**src/rtl/dmem_port_arbiter.sv**
```systemverilog
// dmem_port_arbiter
//
// Shares one single-ported synchronous data memory between the CPU
// load/store path and a secondary DMA/loader port. At most one access is
// granted per cycle. The CPU normally wins, but a starvation counter
// guarantees the DMA port a slot after STARVE_MAX consecutive denied cycles.
// The DMA port can also lock the memory for bursts. Read data is steered
// back to whichever port issued the read, exactly one cycle after accept.
//
// Ports:
//   clk, rst                       clock, asynchronous active-high reset
//   cpu_req_valid / cpu_req_ready  CPU request handshake
//   cpu_addr, cpu_we, cpu_wdata    CPU byte address, byte enables (0 = read),
//                                  lane-aligned write data
//   cpu_rdata / cpu_rvalid         CPU read return
//   dma_*                          same set for the DMA requester
//   dma_lock                       DMA asks for exclusive ownership
//   mem_en, mem_we, mem_addr,
//   mem_wdata                      memory access strobe and write payload
//   mem_rdata                      memory read data, one cycle after a read

module dmem_port_arbiter #(
  parameter int ADDR_W     = 14,
  parameter int STARVE_MAX = 4
) (
  input  logic              clk,
  input  logic              rst,

  input  logic              cpu_req_valid,
  output logic              cpu_req_ready,
  input  logic [31:0]       cpu_addr,
  input  logic [3:0]        cpu_we,
  input  logic [31:0]       cpu_wdata,
  output logic [31:0]       cpu_rdata,
  output logic              cpu_rvalid,

  input  logic              dma_req_valid,
  output logic              dma_req_ready,
  input  logic [31:0]       dma_addr,
  input  logic [3:0]        dma_we,
  input  logic [31:0]       dma_wdata,
  output logic [31:0]       dma_rdata,
  output logic              dma_rvalid,
  input  logic              dma_lock,

  output logic              mem_en,
  output logic [3:0]        mem_we,
  output logic [ADDR_W-1:0] mem_addr,
  output logic [31:0]       mem_wdata,
  input  logic [31:0]       mem_rdata
);

  typedef enum logic {
    IDLE   = 1'b0,
    LOCKED = 1'b1
  } state_t;

  localparam logic [3:0] STARVE_LIM = 4'(STARVE_MAX);

  state_t     state;
  state_t     state_next;
  logic [3:0] starve_cnt;
  logic [3:0] starve_next;
  logic       cpu_win;
  logic       dma_win;
  logic       rd_pend;
  logic       rd_owner;

  // Byte-offset and above-window address bits never reach the memory.
  logic unused_addr_bits;
  assign unused_addr_bits = &{1'b0, cpu_addr[31:ADDR_W+2], cpu_addr[1:0],
                              dma_addr[31:ADDR_W+2], dma_addr[1:0]};

  // Arbitration, lock tracking and starvation counting. Grants are gated by
  // rst so nothing can be accepted while reset is held.
  always_comb begin
    cpu_win     = 1'b0;
    dma_win     = 1'b0;
    state_next  = state;
    starve_next = starve_cnt;
    if (!rst) begin
      case (state)
        IDLE: begin
          if (dma_req_valid && (starve_cnt == STARVE_LIM)) begin
            dma_win = 1'b1;
          end else if (cpu_req_valid) begin
            cpu_win = 1'b1;
          end else if (dma_req_valid) begin
            dma_win = 1'b1;
          end
          if (dma_win && dma_lock) begin
            state_next = LOCKED;
          end
          // Only a DMA that is actually waiting behind a CPU accept ages.
          if (dma_win || !dma_req_valid) begin
            starve_next = 4'd0;
          end else if (cpu_win && (starve_cnt != STARVE_LIM)) begin
            starve_next = starve_cnt + 4'd1;
          end
        end
        LOCKED: begin
          // The last locked cycle (dma_lock low) may still carry a DMA access.
          dma_win     = dma_req_valid;
          starve_next = 4'd0;
          if (!dma_lock) begin
            state_next = IDLE;
          end
        end
        default: begin
          state_next = IDLE;
        end
      endcase
    end
  end

  assign cpu_req_ready = cpu_win;
  assign dma_req_ready = dma_win;

  // Memory strobe and payload come straight from the winning port.
  always_comb begin
    mem_en    = 1'b0;
    mem_we    = 4'b0000;
    mem_addr  = '0;
    mem_wdata = 32'd0;
    if (cpu_win) begin
      mem_en    = 1'b1;
      mem_we    = cpu_we;
      mem_addr  = cpu_addr[ADDR_W+1:2];
      mem_wdata = cpu_wdata;
    end else if (dma_win) begin
      mem_en    = 1'b1;
      mem_we    = dma_we;
      mem_addr  = dma_addr[ADDR_W+1:2];
      mem_wdata = dma_wdata;
    end
  end

  // State and starvation counter registers.
  always_ff @(posedge clk or posedge rst) begin
    if (rst) begin
      state      <= IDLE;
      starve_cnt <= 4'd0;
    end else begin
      state      <= state_next;
      starve_cnt <= starve_next;
    end
  end

  // Read owner tag: one entry is enough because the memory latency is a
  // fixed single cycle and the tag is rewritten every cycle.
  always_ff @(posedge clk or posedge rst) begin
    if (rst) begin
      rd_pend  <= 1'b0;
      rd_owner <= 1'b0;
    end else begin
      rd_pend  <= (cpu_win && (cpu_we == 4'b0000)) ||
                  (dma_win && (dma_we == 4'b0000));
      rd_owner <= dma_win;
    end
  end

  // Return path: only the owner sees data, the other port reads zero.
  assign cpu_rvalid = rd_pend && !rd_owner;
  assign dma_rvalid = rd_pend && rd_owner;
  assign cpu_rdata  = cpu_rvalid ? mem_rdata : 32'd0;
  assign dma_rdata  = dma_rvalid ? mem_rdata : 32'd0;

endmodule
```
**config.mk**
```make
export PLATFORM = ihp-sg13g2
export DESIGN_NAME = dmem_port_arbiter
export DESIGN_NICKNAME = d
export VERILOG_FILES = /design/src/rtl/dmem_port_arbiter.sv
export SDC_FILE = /design/constraint.sdc
export NUM_CORES = 1
export LEC_CHECK = 0
export ABC_CLOCK_PERIOD_IN_PS = 1250
export BUFFER_PORTS_ARGS = -buffer_cell sg13g2_buf_4
export CAP_MARGIN = 20
export CORE_UTILIZATION = 35
export DETAILED_ROUTE_END_ITERATION = 8
export PLACE_DENSITY = 0.89
export SLEW_MARGIN = 20
export SYNTH_ARGS = -nofsm -noshare
export SYNTH_HDL_FRONTEND = slang
export SYNTH_SLANG_ARGS = --single-unit
```
**constraint.sdc**
```tcl
create_clock -name clk -period 1.25 [get_ports clk]
set_input_delay 0.1875 -clock clk [delete_from_list [all_inputs] [get_ports clk]]
set_output_delay 0.1875 -clock clk [all_outputs]
set_load 0.05 [all_outputs]
```
# Word level (Yosys, flattened, before mapping)
# Cells that the tools add are included.
[op_classes]
addsub = 1
n_reduce_logical = 14
bitwise_logic = 2
eq_ne = 3
mux = 29
[ops]
columns = ["op", "count"]
rows = [
  ["$mux 32", 4],
  ["$mux 14", 2],
  ["$mux 1", 16],
  ["$mux 4", 4],
  ["$logic_not 4->1", 2],
  ["$pmux 4 s2", 1],
  ["$logic_and 1x1->1", 7],
  ["$add 4x1->4 const B", 1],
  ["$eq 4x3->1 const B", 1],
  ["$ne 4x3->1 const B", 1],
  ["$pmux 1 s2", 2],
  ["$ne 3x3->1 const B", 1],
  ["$logic_not 1->1", 2],
  ["$logic_or 1x1->1", 2],
  ["$not 1->1", 2],
  ["$reduce_and 2->1", 1],
]
[totals]
word_cells = 53
out_inout_bits = 119
inputBits = 173
ff_bits = 7

# Depth between registers and ports, before layout
# Gate-level depths: netlist of run 1.
[depth]
depth_word = 9
depth_mapped = 6
depth_no_buf = 4

# Worst setup path before layout of run 1
# No wires, ideal clock.
[synth_path]
path_type = "register -> register"
startpoint = "register starve_cnt[0]"
endpoint = "register rd_owner"
path_slack_ns = -0.037
required_ns = 1.000
path_stages_with_launch = 6
n_path_buf = 2
arrival_ns = 1.037
setup_ns = 0.250
synth_period_minus_slack_ns = 1.287
cell_sequence = "dfrbpq_1 -> or2_1 -> o21ai_1 -> buf_2 -> buf_8 -> nor2b_1"
[synth_between]
elab_chain_len = 7
[synth_lines]
columns = ["element", "line_no", "source"]
rows = [
  ["from (decl)", "62", "logic [3:0] starve_cnt;"],
  ["from (signal assigned)", "145", "starve_cnt <= starve_next;"],
  ["$eq 4x3->1", "84", "if (dma_req_valid && (starve_cnt == STARVE_LIM)) begin"],
  ["$logic_and 1x1->1", "84", ""],
  ["$mux 1", "84", ""],
  ["$mux 1", "82", "case (state)"],
  ["$mux 1", "81", "if (!rst) begin"],
  ["$pmux 1 s2", "82", ""],
  ["$mux 1", "81", ""],
  ["via dma_req_ready", "38", "output logic dma_req_ready,"],
  ["to (signal assigned)", "158", "rd_owner <= dma_win;"],
  ["to (decl)", "67", "logic rd_owner;"],
]
# The timed path passes the listed nets, and every way through them passes these cells. The select of a mux whose other input is x is not followed.
# A chain may end at the register's enable or synchronous reset.

# Final worst setup path of run 1
[layout_path]
startpoint = "register starve_cnt[1]"
endpoint = "output mem_wdata[23]"
[layout_between]
elab_chain_len = 9
elab_cells_between_ends = 14
classes_between = "eq/ne (1); mux (12); reduce/logical (1)"
[layout_lines]
columns = ["element", "line_no", "source"]
rows = [
  ["$eq 4x3->1 (*)", "84", ""],
  ["$logic_and 1x1->1 (*)", "84", ""],
  ["$mux 1", "84", ""],
  ["$mux 1", "82", ""],
  ["$mux 1", "81", ""],
  ["$pmux 1 s2", "82", ""],
  ["$mux 1", "81", ""],
  ["$mux 32", "130", "end else if (dma_win) begin"],
  ["$mux 32 (*)", "125", "if (cpu_win) begin"],
  ["to (decl)", "49", "output logic [31:0] mem_wdata,"],
]
# Mark *: on every way between the ends. The rest lies on a longest branch, timed or not. The select of a mux whose other input is x is not followed.

==> flow_summary.yaml, run 1 <==
die:
  dieArea_sq_um: 17600
  ios: 292
  core_sq_um: 9210
  die_w_um: 133
  initial_core_util: 0.364
  die-height_um: 133
  tapCellCount: 0
  row_count: 25
power_and_ir_drop:
  p_leak_nw: 205
  power-per-cell-area_nw_per_um2: 215
  swShare: 0.375
  power.switching_mw: 0.622
  p_int_mw: 1.04
  power.ir.vdd_worst_uv: 2090
  power.sequential.fraction: 0.209
  power.share.clock: 0.092
  share_comb_of_total_power: 0.699
yosys:
  mappedNetlistArea_sq_um: 3350
  synth_top_cell_by_area: "and2_1"
  seq_area_frac_synth: 0.102
  post-synth-top-count-cell: "and2_1"
  yosysWarnings: 1
  synth.cells.most_frequent: "and2_1, o21ai_1, nand2_1"
  syn-mean-instance-area_sq_um: 11.0
  synth_top_flop_cell: "dfrbpq_1"
  postSynthCellCount: 303
  postSynthRegisterBits: 7
  mappedNetlistNets: 476
  yosysTopAreaCellShare: 0.179
  synthDistinctLibCells: 25
  post_synth_main_area_contributors: "and2_1, nand4_1, o21ai_1"
route:
  total_vias_in_the_final_route: 3250
  route.metal4.wl_um: 549
  firstDrtPassIters: 4
  antenna_violating_nets_post_route: 0
  metal3_length_um: 8130
  top_layer_used: "Metal4"
  post_drt_wl_per_cell_um: 28.4
  routed_metal2_length_um: 8420
  drt_total_wl_um: 17100
  drtIter0Drc: 245
  viasPerCell: 5.39
  route.detailed.drc: 0
critical_path:
  critPathMostFrequentCell: "o21ai_1"
  start_kind: "flop"
  cp_data_arrival_time_ps: 1230
  path_cells: "or2_1 > o21ai_1 > buf_2 > buf_8 > buf_16 > nand4_1 > o21ai_1 > buf_4"
  crit_required_ps: 1060
  critical-path-slowest-cell: "dfrbpq_2"
  critical-path-max-stage-delay_ps: 180
  worst-setup-path-type: "reg2out"
  critical_path.max_fanout: 8
  end_kind: "output port"
global_routing:
  grt_pass1_vias: 3080
  grt_first_pass_wirelength_um: 24400
  grt_antenna_before_repair: 0
  global_route.overflow_total: 0
  maximum_number_of_pins_on_one_net_before_global_route_repair: 9
  track_usage: 0.125
timing:
  setup_violations: 51
  max-slew-margin-rel: 0.925
  hold_violations: 0
  setup_slack_ps: -172
  grt_setup_unrepaired: "yes"
  fin_crit_sh: 1.14
  fmax_ghz: 0.703
  drv_fanout: 0
  finalMaxSlewViolations: 0
  finalClockSkew_ps: 1.43
  tightestPinTransition_ps: 188
  finalCriticalPeriod_ps: 1420
flow_run:
  drv_cap: 0
placement:
  buffer_ports.inserted: 255
  place.gp.congestion: 0.622
  hpwlAfterDp_um: 14800
  standard_cell_area_after_detailed_placement_sq_um: 7100
layout:
  final_nets: 777
  syn2layout_area_growth_pct: 130
  stdcell_area_sq_um: 7700
  n_antenna_cell: 0
  final_layout_size_suffix_gt1_frac: 0.502
  final_core_util: 0.836
cts:
  cts_buffer_depth: 2
  cts.sinks: 7
  root_buffer: "buf_4"
  cts_max_level: 1
  clk_pin_slew_worst_paths_ps: 40
  postCtsHoldBufs: 0
  tritoncts: "built"
  clock_latency_on_the_worst_skew_pair_ps: 170
  cts-buffers-inserted: 3
worst_hold_path:
  worstHoldPathType: "in2reg"
outcome:
  violations: "setup timing"
  run_status: "finished, violations left"
## repair_timing
action,in CTS,in global routing
endpoints found under the setup margin,52,67
resized for setup,37,6
setup buffers,4,2
pin swaps,71,13
## flip-flops by register name, indices dropped and copies added, names as in the netlist
register,count
rd_owner,1
rd_pend,1
starve_cnt,4
state,1
## power groups by stage
stage / registers, mW / clock network (mW) / logic (mW)
detailed placement: 0.349 / 0 / 0.985
finish: 0.347 / 0.153 / 1.16
global placement: 0.349 / 0 / 0.960
floorplan: 0.357 / 0 / 0.534
global route: 0.348 / 0.164 / 1.21
CTS: 0.346 / 0.151 / 1.14
## through the flow
| stage | cells | total power, mW | setup TNS, ps | hold WS (ps) | setup WS [ps] |
|---|---|---|---|---|---|
| 3_5_place_dp | 593 | 1.33 | -1810 | 296 | -76.4 |
| 5_1_grt | 603 | 1.72 | -11080 | 212 | -254 |
| 6_report | 603 | 1.66 | -7050 | 210 | -172 |
| 2_1_floorplan | 303 | 0.892 | 0 | 269 | 4.18 |
| 4_1_cts | 601 | 1.63 | -6720 | 198 | -165 |
| 3_3_place_gp | 592 | 1.31 | -434 | 287 | -28.6 |
## worst max-delay path: cells and delay by family, from the launching register on
kind            cells  cell delay (ps)
buf+inv             4              470
compound gates      2              170
flops               1              180
simple gates        2              240
## logic make-up after synthesis
kind of cell           count (synthesis)  synth area share
AND/OR/NAND/NOR                      192             0.521
flip-flops                             7             0.102
buffers and inverters                 43             0.209
AO/OA/AOI/OAI                         61             0.167
## cells in the final DEF, fill, tap and decap left out
cell and instances:
a21o_1 1, a21oi_1 3, a22oi_1 1, and2_1 66
buf_1 41, buf_16 12, buf_2 15, buf_4 256
buf_8 13, dfrbpq_1 5, dfrbpq_2 2, inv_1 5
inv_2 1, nand2_1 55, nand2b_2 1, nand3_1 3
nand3b_1 1, nand4_1 53, nor2_1 3, nor2_2 1
nor2b_1 3, nor2b_2 1, nor4_1 2, o21ai_1 56
or2_1 1, or2_2 1, or4_1 1
## cell type report
| cell class | instances | area, sq um |
|---|---|---|
| clock buffer | 3 | 43.5 |
| clock inverter | 1 | 5.44 |
| fill | 344 | 1510 |
| inverter | 5 | 29.0 |
| multi-input combinational | 253 | 2320 |
| sequential | 7 | 347 |
| timing repair buffer | 334 | 4960 |
## metal layers
metal,vias up,GRT usage
Metal5,-,0
Metal3,119,0.201
Metal1,1667,-
Metal2,1464,0.312
Metal4,0,0.000534
## final timing paths
kind	from	to	slack [ps]	cells past startpoint
setup / recovery	starve_cnt[1]	mem_wdata[23]	-170	8
hold / removal	dma_lock	state	210	3
setup reg to reg	starve_cnt[1]	rd_pend	220	7
hold reg to reg	state	state	320	2
max in group asynchronous	rst	state	480	6
min in group asynchronous	rst	starve_cnt[3]	590	4
Power figures use the tool's default switching activity.
==> run 2, diff against run 1 <==
CORE_MARGIN = 24   (was not set)
GPL_ROUTABILITY_DRIVEN = 0   (was not set)
GPL_TIMING_DRIVEN = 0   (was not set)
==> run 2 against run 1 <==
Net effect:
- the run still ends with setup timing unresolved
- count of clock-buffer cells in the layout is the same
- clock skew is 0.63 ps higher
- final cell count up 1.3%
- clock power decreased by 6%
- critical path type unchanged
- largest power group unchanged
==> flow_summary.yaml, run 2 (same netlist as run 1, synthesis figures left out) <==
critical_path:
  rr_startpoint: "starve_cnt[0]"
  timing.reg2reg.setup_slack_ps: 40
  cp_data_arrival_time_ps: 1370
  end_kind: "output port"
  worst-r2r-cell-count: 8
  start_kind: "flop"
  critical_path.max_fanout: 8
  crit_required_ps: 1060
  worst-setup-path-type: "reg2out"
  crit-reg2reg-capture: "rd_pend"
global_routing:
  maximum_number_of_pins_on_one_net_before_global_route_repair: 9
  grt_first_pass_wirelength_um: 28200
  global_route.overflow_total: 0
  grt_pass1_vias: 3358
  track_usage: 0.122
  grt_antenna_before_repair: 0
power_and_ir_drop:
  p_leak_nw: 192
  fin_total_pwr_mw: 1.76
  p_int_mw: 1.11
  power.sequential.fraction: 0.199
  swShare: 0.368
  power.ir.vdd_worst_uv: 3400
  power.share.clock: 0.082
  power.switching_mw: 0.647
  share_comb_of_total_power: 0.719
  power-per-cell-area_nw_per_um2: 216
layout:
  final_core_util: 0.883
  layout_commonest_cell: "buf_4"
  stdcell_area_sq_um: 8130
  most-common-layout-cells: "buf_4, and2_1, o21ai_1, nand2_1, nand4_1"
  flip_flop_count_of_the_largest_register_all_copies_and_words_added: 4
  final_layout_size_suffix_gt1_frac: 0.532
  max_flop_register: "starve_cnt"
  syn2layout_area_growth_pct: 143
  layoutNonFillerInstCount: 611
  final_nets: 785
  n_antenna_cell: 0
route:
  viasPerCell: 5.68
  firstDrtPassIters: 4
  drtIter0Drc: 243
  total_vias_in_the_final_route: 3470
  antenna_violating_nets_post_route: 0
  drt_total_wl_um: 20700
  route.detailed.drc: 0
  post_drt_wl_per_cell_um: 33.9
timing:
  grt_setup_unrepaired: "yes"
  finalSetupTns_ps: -11080
  hold_violations: 0
  drv_fanout: 0
  finalCriticalPeriod_ps: 1550
  tightestPinTransition_ps: 210
  finalMaxSlewViolations: 0
  finalClockSkew_ps: 2.06
  setup_slack_ps: -303
  max-slew-margin-rel: 0.916
  fin_crit_sh: 1.24
  hold_slack_ps: 203
  setup_violations: 52
  fmax_ghz: 0.644
cts:
  cts.sinks: 7
  postCtsHoldBufs: 0
  clock_latency_on_the_worst_skew_pair_ps: 160
  cts_max_level: 1
  cts_buffer_depth: 2
  cts-buffers-inserted: 3
  clk_pin_slew_worst_paths_ps: 40
  root_buffer: "buf_4"
  tritoncts: "built"
placement:
  hpwlAfterDp_um: 17200
  number_of_cells_in_the_design_after_placement: 592
  buffer_ports.inserted: 254
  dp_worst_setup_slack_ps: -614
  standard_cell_area_after_detailed_placement_sq_um: 7300
die:
  row_count: 25
  core_sq_um: 9210
  dieArea_sq_um: 21300
  die_w_um: 146
  initial_core_util: 0.364
  tapCellCount: 0
  ios: 292
  die-height_um: 146
worst_hold_path:
  worstHoldPathType: "in2reg"
  min_to: "state"
  worstHoldStart: "dma_lock"
  whs_path_depth: 3
outcome:
  violations: "setup timing"
  run_status: "finished, violations left"
flow_run:
  drv_cap: 0
-- run 2: cell count changes in the layout (fill, tap and decap cells not counted), sizes merged --
cell / previous run / this run
dlygate4sd2: 0 / 4
buf: 337 / 341
-- run 2: worst max-delay path: stages (launching register included) --
cell	delay [ps]
dfrbpq_2	190
or2_1	130
o21ai_1	170
buf_8	150
buf_16	80
buf_16	70
nand4_1	140
o21ai_1	110
buf_4	170
-- run 2: worst max-delay path by stage --
stage / start / end / slack, ps / cells past startpoint
final: starve_cnt[0] / mem_we[2] / -300 / 8
after global routing: starve_cnt[0] / mem_we[2] / -370 / 8
after CTS: starve_cnt[3] / mem_addr[13] / -190 / 8
after detailed placement: rst / mem_addr[1] / -610 / 11
after global placement: rst / mem_addr[5] / -120 / 7
after floorplan: starve_cnt[0] / mem_wdata[0] / 4 / 6
-- run 2: layer usage --
layer,track usage,wire length (um),vias up
Metal5,0,0,-
Metal4,0.00278,1260,0
Metal3,0.210,10300,204
Metal2,0.281,9190,1583
Metal1,-,-,1683
-- run 2: cell type report --
class | count | area, sq um
Sequential cell | 7 | 350
Timing Repair Buffer | 306 | 4680
Fill cell | 303 | 1080
Clock inverter | 1 | 5.44
Multi-Input combinational cell | 253 | 2310
Inverter | 5 | 32.7
Clock buffer | 3 | 43.5
Buffer | 36 | 708
-- run 2: power groups by stage --
stage                     Sequential (mW)  Clock [mW]  Combinational, mW
after global routing                0.351       0.157               1.32
after global placement              0.361           0              0.982
after detailed placement            0.362           0               1.03
after CTS                           0.349       0.140               1.21
final                               0.349       0.144               1.26
after floorplan                     0.357           0              0.534
-- run 2: what timing repair did --
item | CTS | global route
setup buffers | 10 | 7
gates cloned | 0 | 0
pin swaps | 71 | 15
endpoints found under the setup margin | 102 | 100
resized for setup | 79 | 15
==> run 3, diff against run 2 <==
ABC_CLOCK_PERIOD_IN_PS = 1800   (was 1250)
CAP_MARGIN = not set   (was 20)
CORE_UTILIZATION = 38   (was 35)
CTS_BUF_LIST = sg13g2_buf_8   (was not set)
PLACE_DENSITY = 0.95   (was 0.89)
clock period = 1.8 ns   (was 1.25 ns; I/O delays follow)
==> run 3 against run 2 <==
Net effect:
- the flow now finishes without violations
- register-to-register slack improved by 590 ps
- sequential share of layout area rose by 0.33 points
- count of clock-buffer cells in the layout did not move
- setup slack improved by 390 ps
- clock power rose by 20%
- sequential power fell by 29%
- core utilization fell by 1.2 points
- clock skew fell by 0.55 ps
- routed wire length fell by 9.7%
- final area fell by 9.0%
- die area fell by 5.3%
- sequential cell count did not move
- critical endpoint is now mem_wdata[6]
==> flow_summary.yaml, run 3 (same netlist as run 1, synthesis figures left out) <==
layout:
  n_antenna_cell: 0
  layout_commonest_cell: "buf_4"
  most-common-layout-cells: "buf_4, and2_1, o21ai_1, nand2_1, nand4_1"
  final_nets: 770
  syn2layout_area_growth_pct: 121
  max_flop_register: "starve_cnt"
  final_core_util: 0.871
  flip_flop_count_of_the_largest_register_all_copies_and_words_added: 4
  layoutNonFillerInstCount: 596
  final_layout_size_suffix_gt1_frac: 0.483
cts:
  cts_max_level: 1
  clock_latency_on_the_worst_skew_pair_ps: 120
  cts_buffer_depth: 2
  tritoncts: "built"
  cts-buffers-inserted: 3
  root_buffer: "buf_8"
  clk_pin_slew_worst_paths_ps: 20
  cts.sinks: 7
  cts_post_setup_buffers_inserted: 0
critical_path:
  rr_startpoint: "starve_cnt[0]"
  start_kind: "flop"
  critical_path.max_fanout: 8
  critical_path_start: "starve_cnt[0]"
  end_kind: "output port"
  worst-setup-path-type: "reg2out"
  cp_data_arrival_time_ps: 1440
  crit_required_ps: 1530
timing:
  fin_crit_sh: 0.949
  max-slew-margin-rel: 0.918
  finalCriticalPeriod_ps: 1710
  grt_setup_unrepaired: "no"
  setup_slack_ps: 91.8
  setup_violations: 0
  hold_slack_ps: 290
  drv_fanout: 0
  fmax_ghz: 0.585
  finalClockSkew_ps: 1.50
  hold_violations: 0
  finalMaxSlewViolations: 0
  tightestPinTransition_ps: 205
route:
  drtIter0Drc: 382
  drt_total_wl_um: 18700
  post_drt_wl_per_cell_um: 31.4
  antenna_violating_nets_post_route: 0
  total_vias_in_the_final_route: 3335
  firstDrtPassIters: 5
  viasPerCell: 5.60
  route.detailed.drc: 0
power_and_ir_drop:
  power-per-cell-area_nw_per_um2: 154
  p_leak_nw: 167
  power.ir.vdd_worst_uv: 2400
  fin_total_pwr_mw: 1.14
die:
  tapCellCount: 0
  die-height_um: 142
  die_w_um: 142
  initial_core_util: 0.394
  dieArea_sq_um: 20100
  ios: 292
  row_count: 24
  core_sq_um: 8490
global_routing:
  global_route.overflow_total: 0
  grt_pass1_vias: 3209
  track_usage: 0.122
  grt_antenna_before_repair: 0
  grt_first_pass_wirelength_um: 26200
  maximum_number_of_pins_on_one_net_before_global_route_repair: 9
placement:
  dp_worst_setup_slack_ps: -235
  number_of_cells_in_the_design_after_placement: 592
  hpwlAfterDp_um: 17100
  buffer_ports.inserted: 254
flow_run:
  drv_cap: 0
worst_hold_path:
  worstHoldPathType: "reg2reg"
  worstHoldStart: "starve_cnt[3]"
outcome:
  run_status: "finished, final reports clean"
run 3: path summary, 6_finish.rpt:
path | to | slack, ps | cells after the start
worst max-delay path | mem_wdata[6] | 90 | 8
worst min-delay path | starve_cnt[3] | 290 | 1
worst max register to register | rd_owner | 630 | 6
worst min register to register | starve_cnt[3] | 290 | 1
max in group asynchronous | starve_cnt[3] | 860 | 7
min in group asynchronous | starve_cnt[2] | 920 | 7
run 3: final cells by class:
type	count	area, sq um
clock buffers	3	70.8
plain buffers	38	679
clock inverters	1	5.44
repair buffers	289	3960
fillers	340	1090
inverters	5	32.7
flip-flops and latches	7	343
multi-input cells	253	2300
run 3: what timing repair did:
item	4_1_cts	5_1_grt
pin swaps	0	0
setup endpoints to repair	11	13
resized for setup	5	5
cloned	0	0
hold buffers	0	0
run 3: worst max-delay path: stages (launching register included):
cell,delay [ps]
dfrbpq_1,220
or2_1,140
o21ai_1,100
buf_4,160
buf_8,90
buf_1,160
nand4_1,180
o21ai_1,100
buf_4,170
run 3: power breakdown:
group,internal [mW],switching [mW]
Clock,0.124,0.0494
Combinational,0.357,0.361
Sequential,0.235,0.0134
Total,0.716,0.424
run 3: layer usage:
layer	vias to the layer above	wire, um	GRT usage
Metal2	1517	8300	0.288
Metal3	160	9430	0.206
Metal1	1649	-	-
Metal5	-	49	0
Metal4	9	936	0.00373
run 3: through the flow:
stage | setup TNS, ps | area [sq um]
2_1_floorplan | 0 | 3350
3_3_place_gp | 0 | 7030
3_5_place_dp | -1550 | 7290
4_1_cts | 0 | 7380
5_1_grt | 0 | 7400
6_report | 0 | 7400
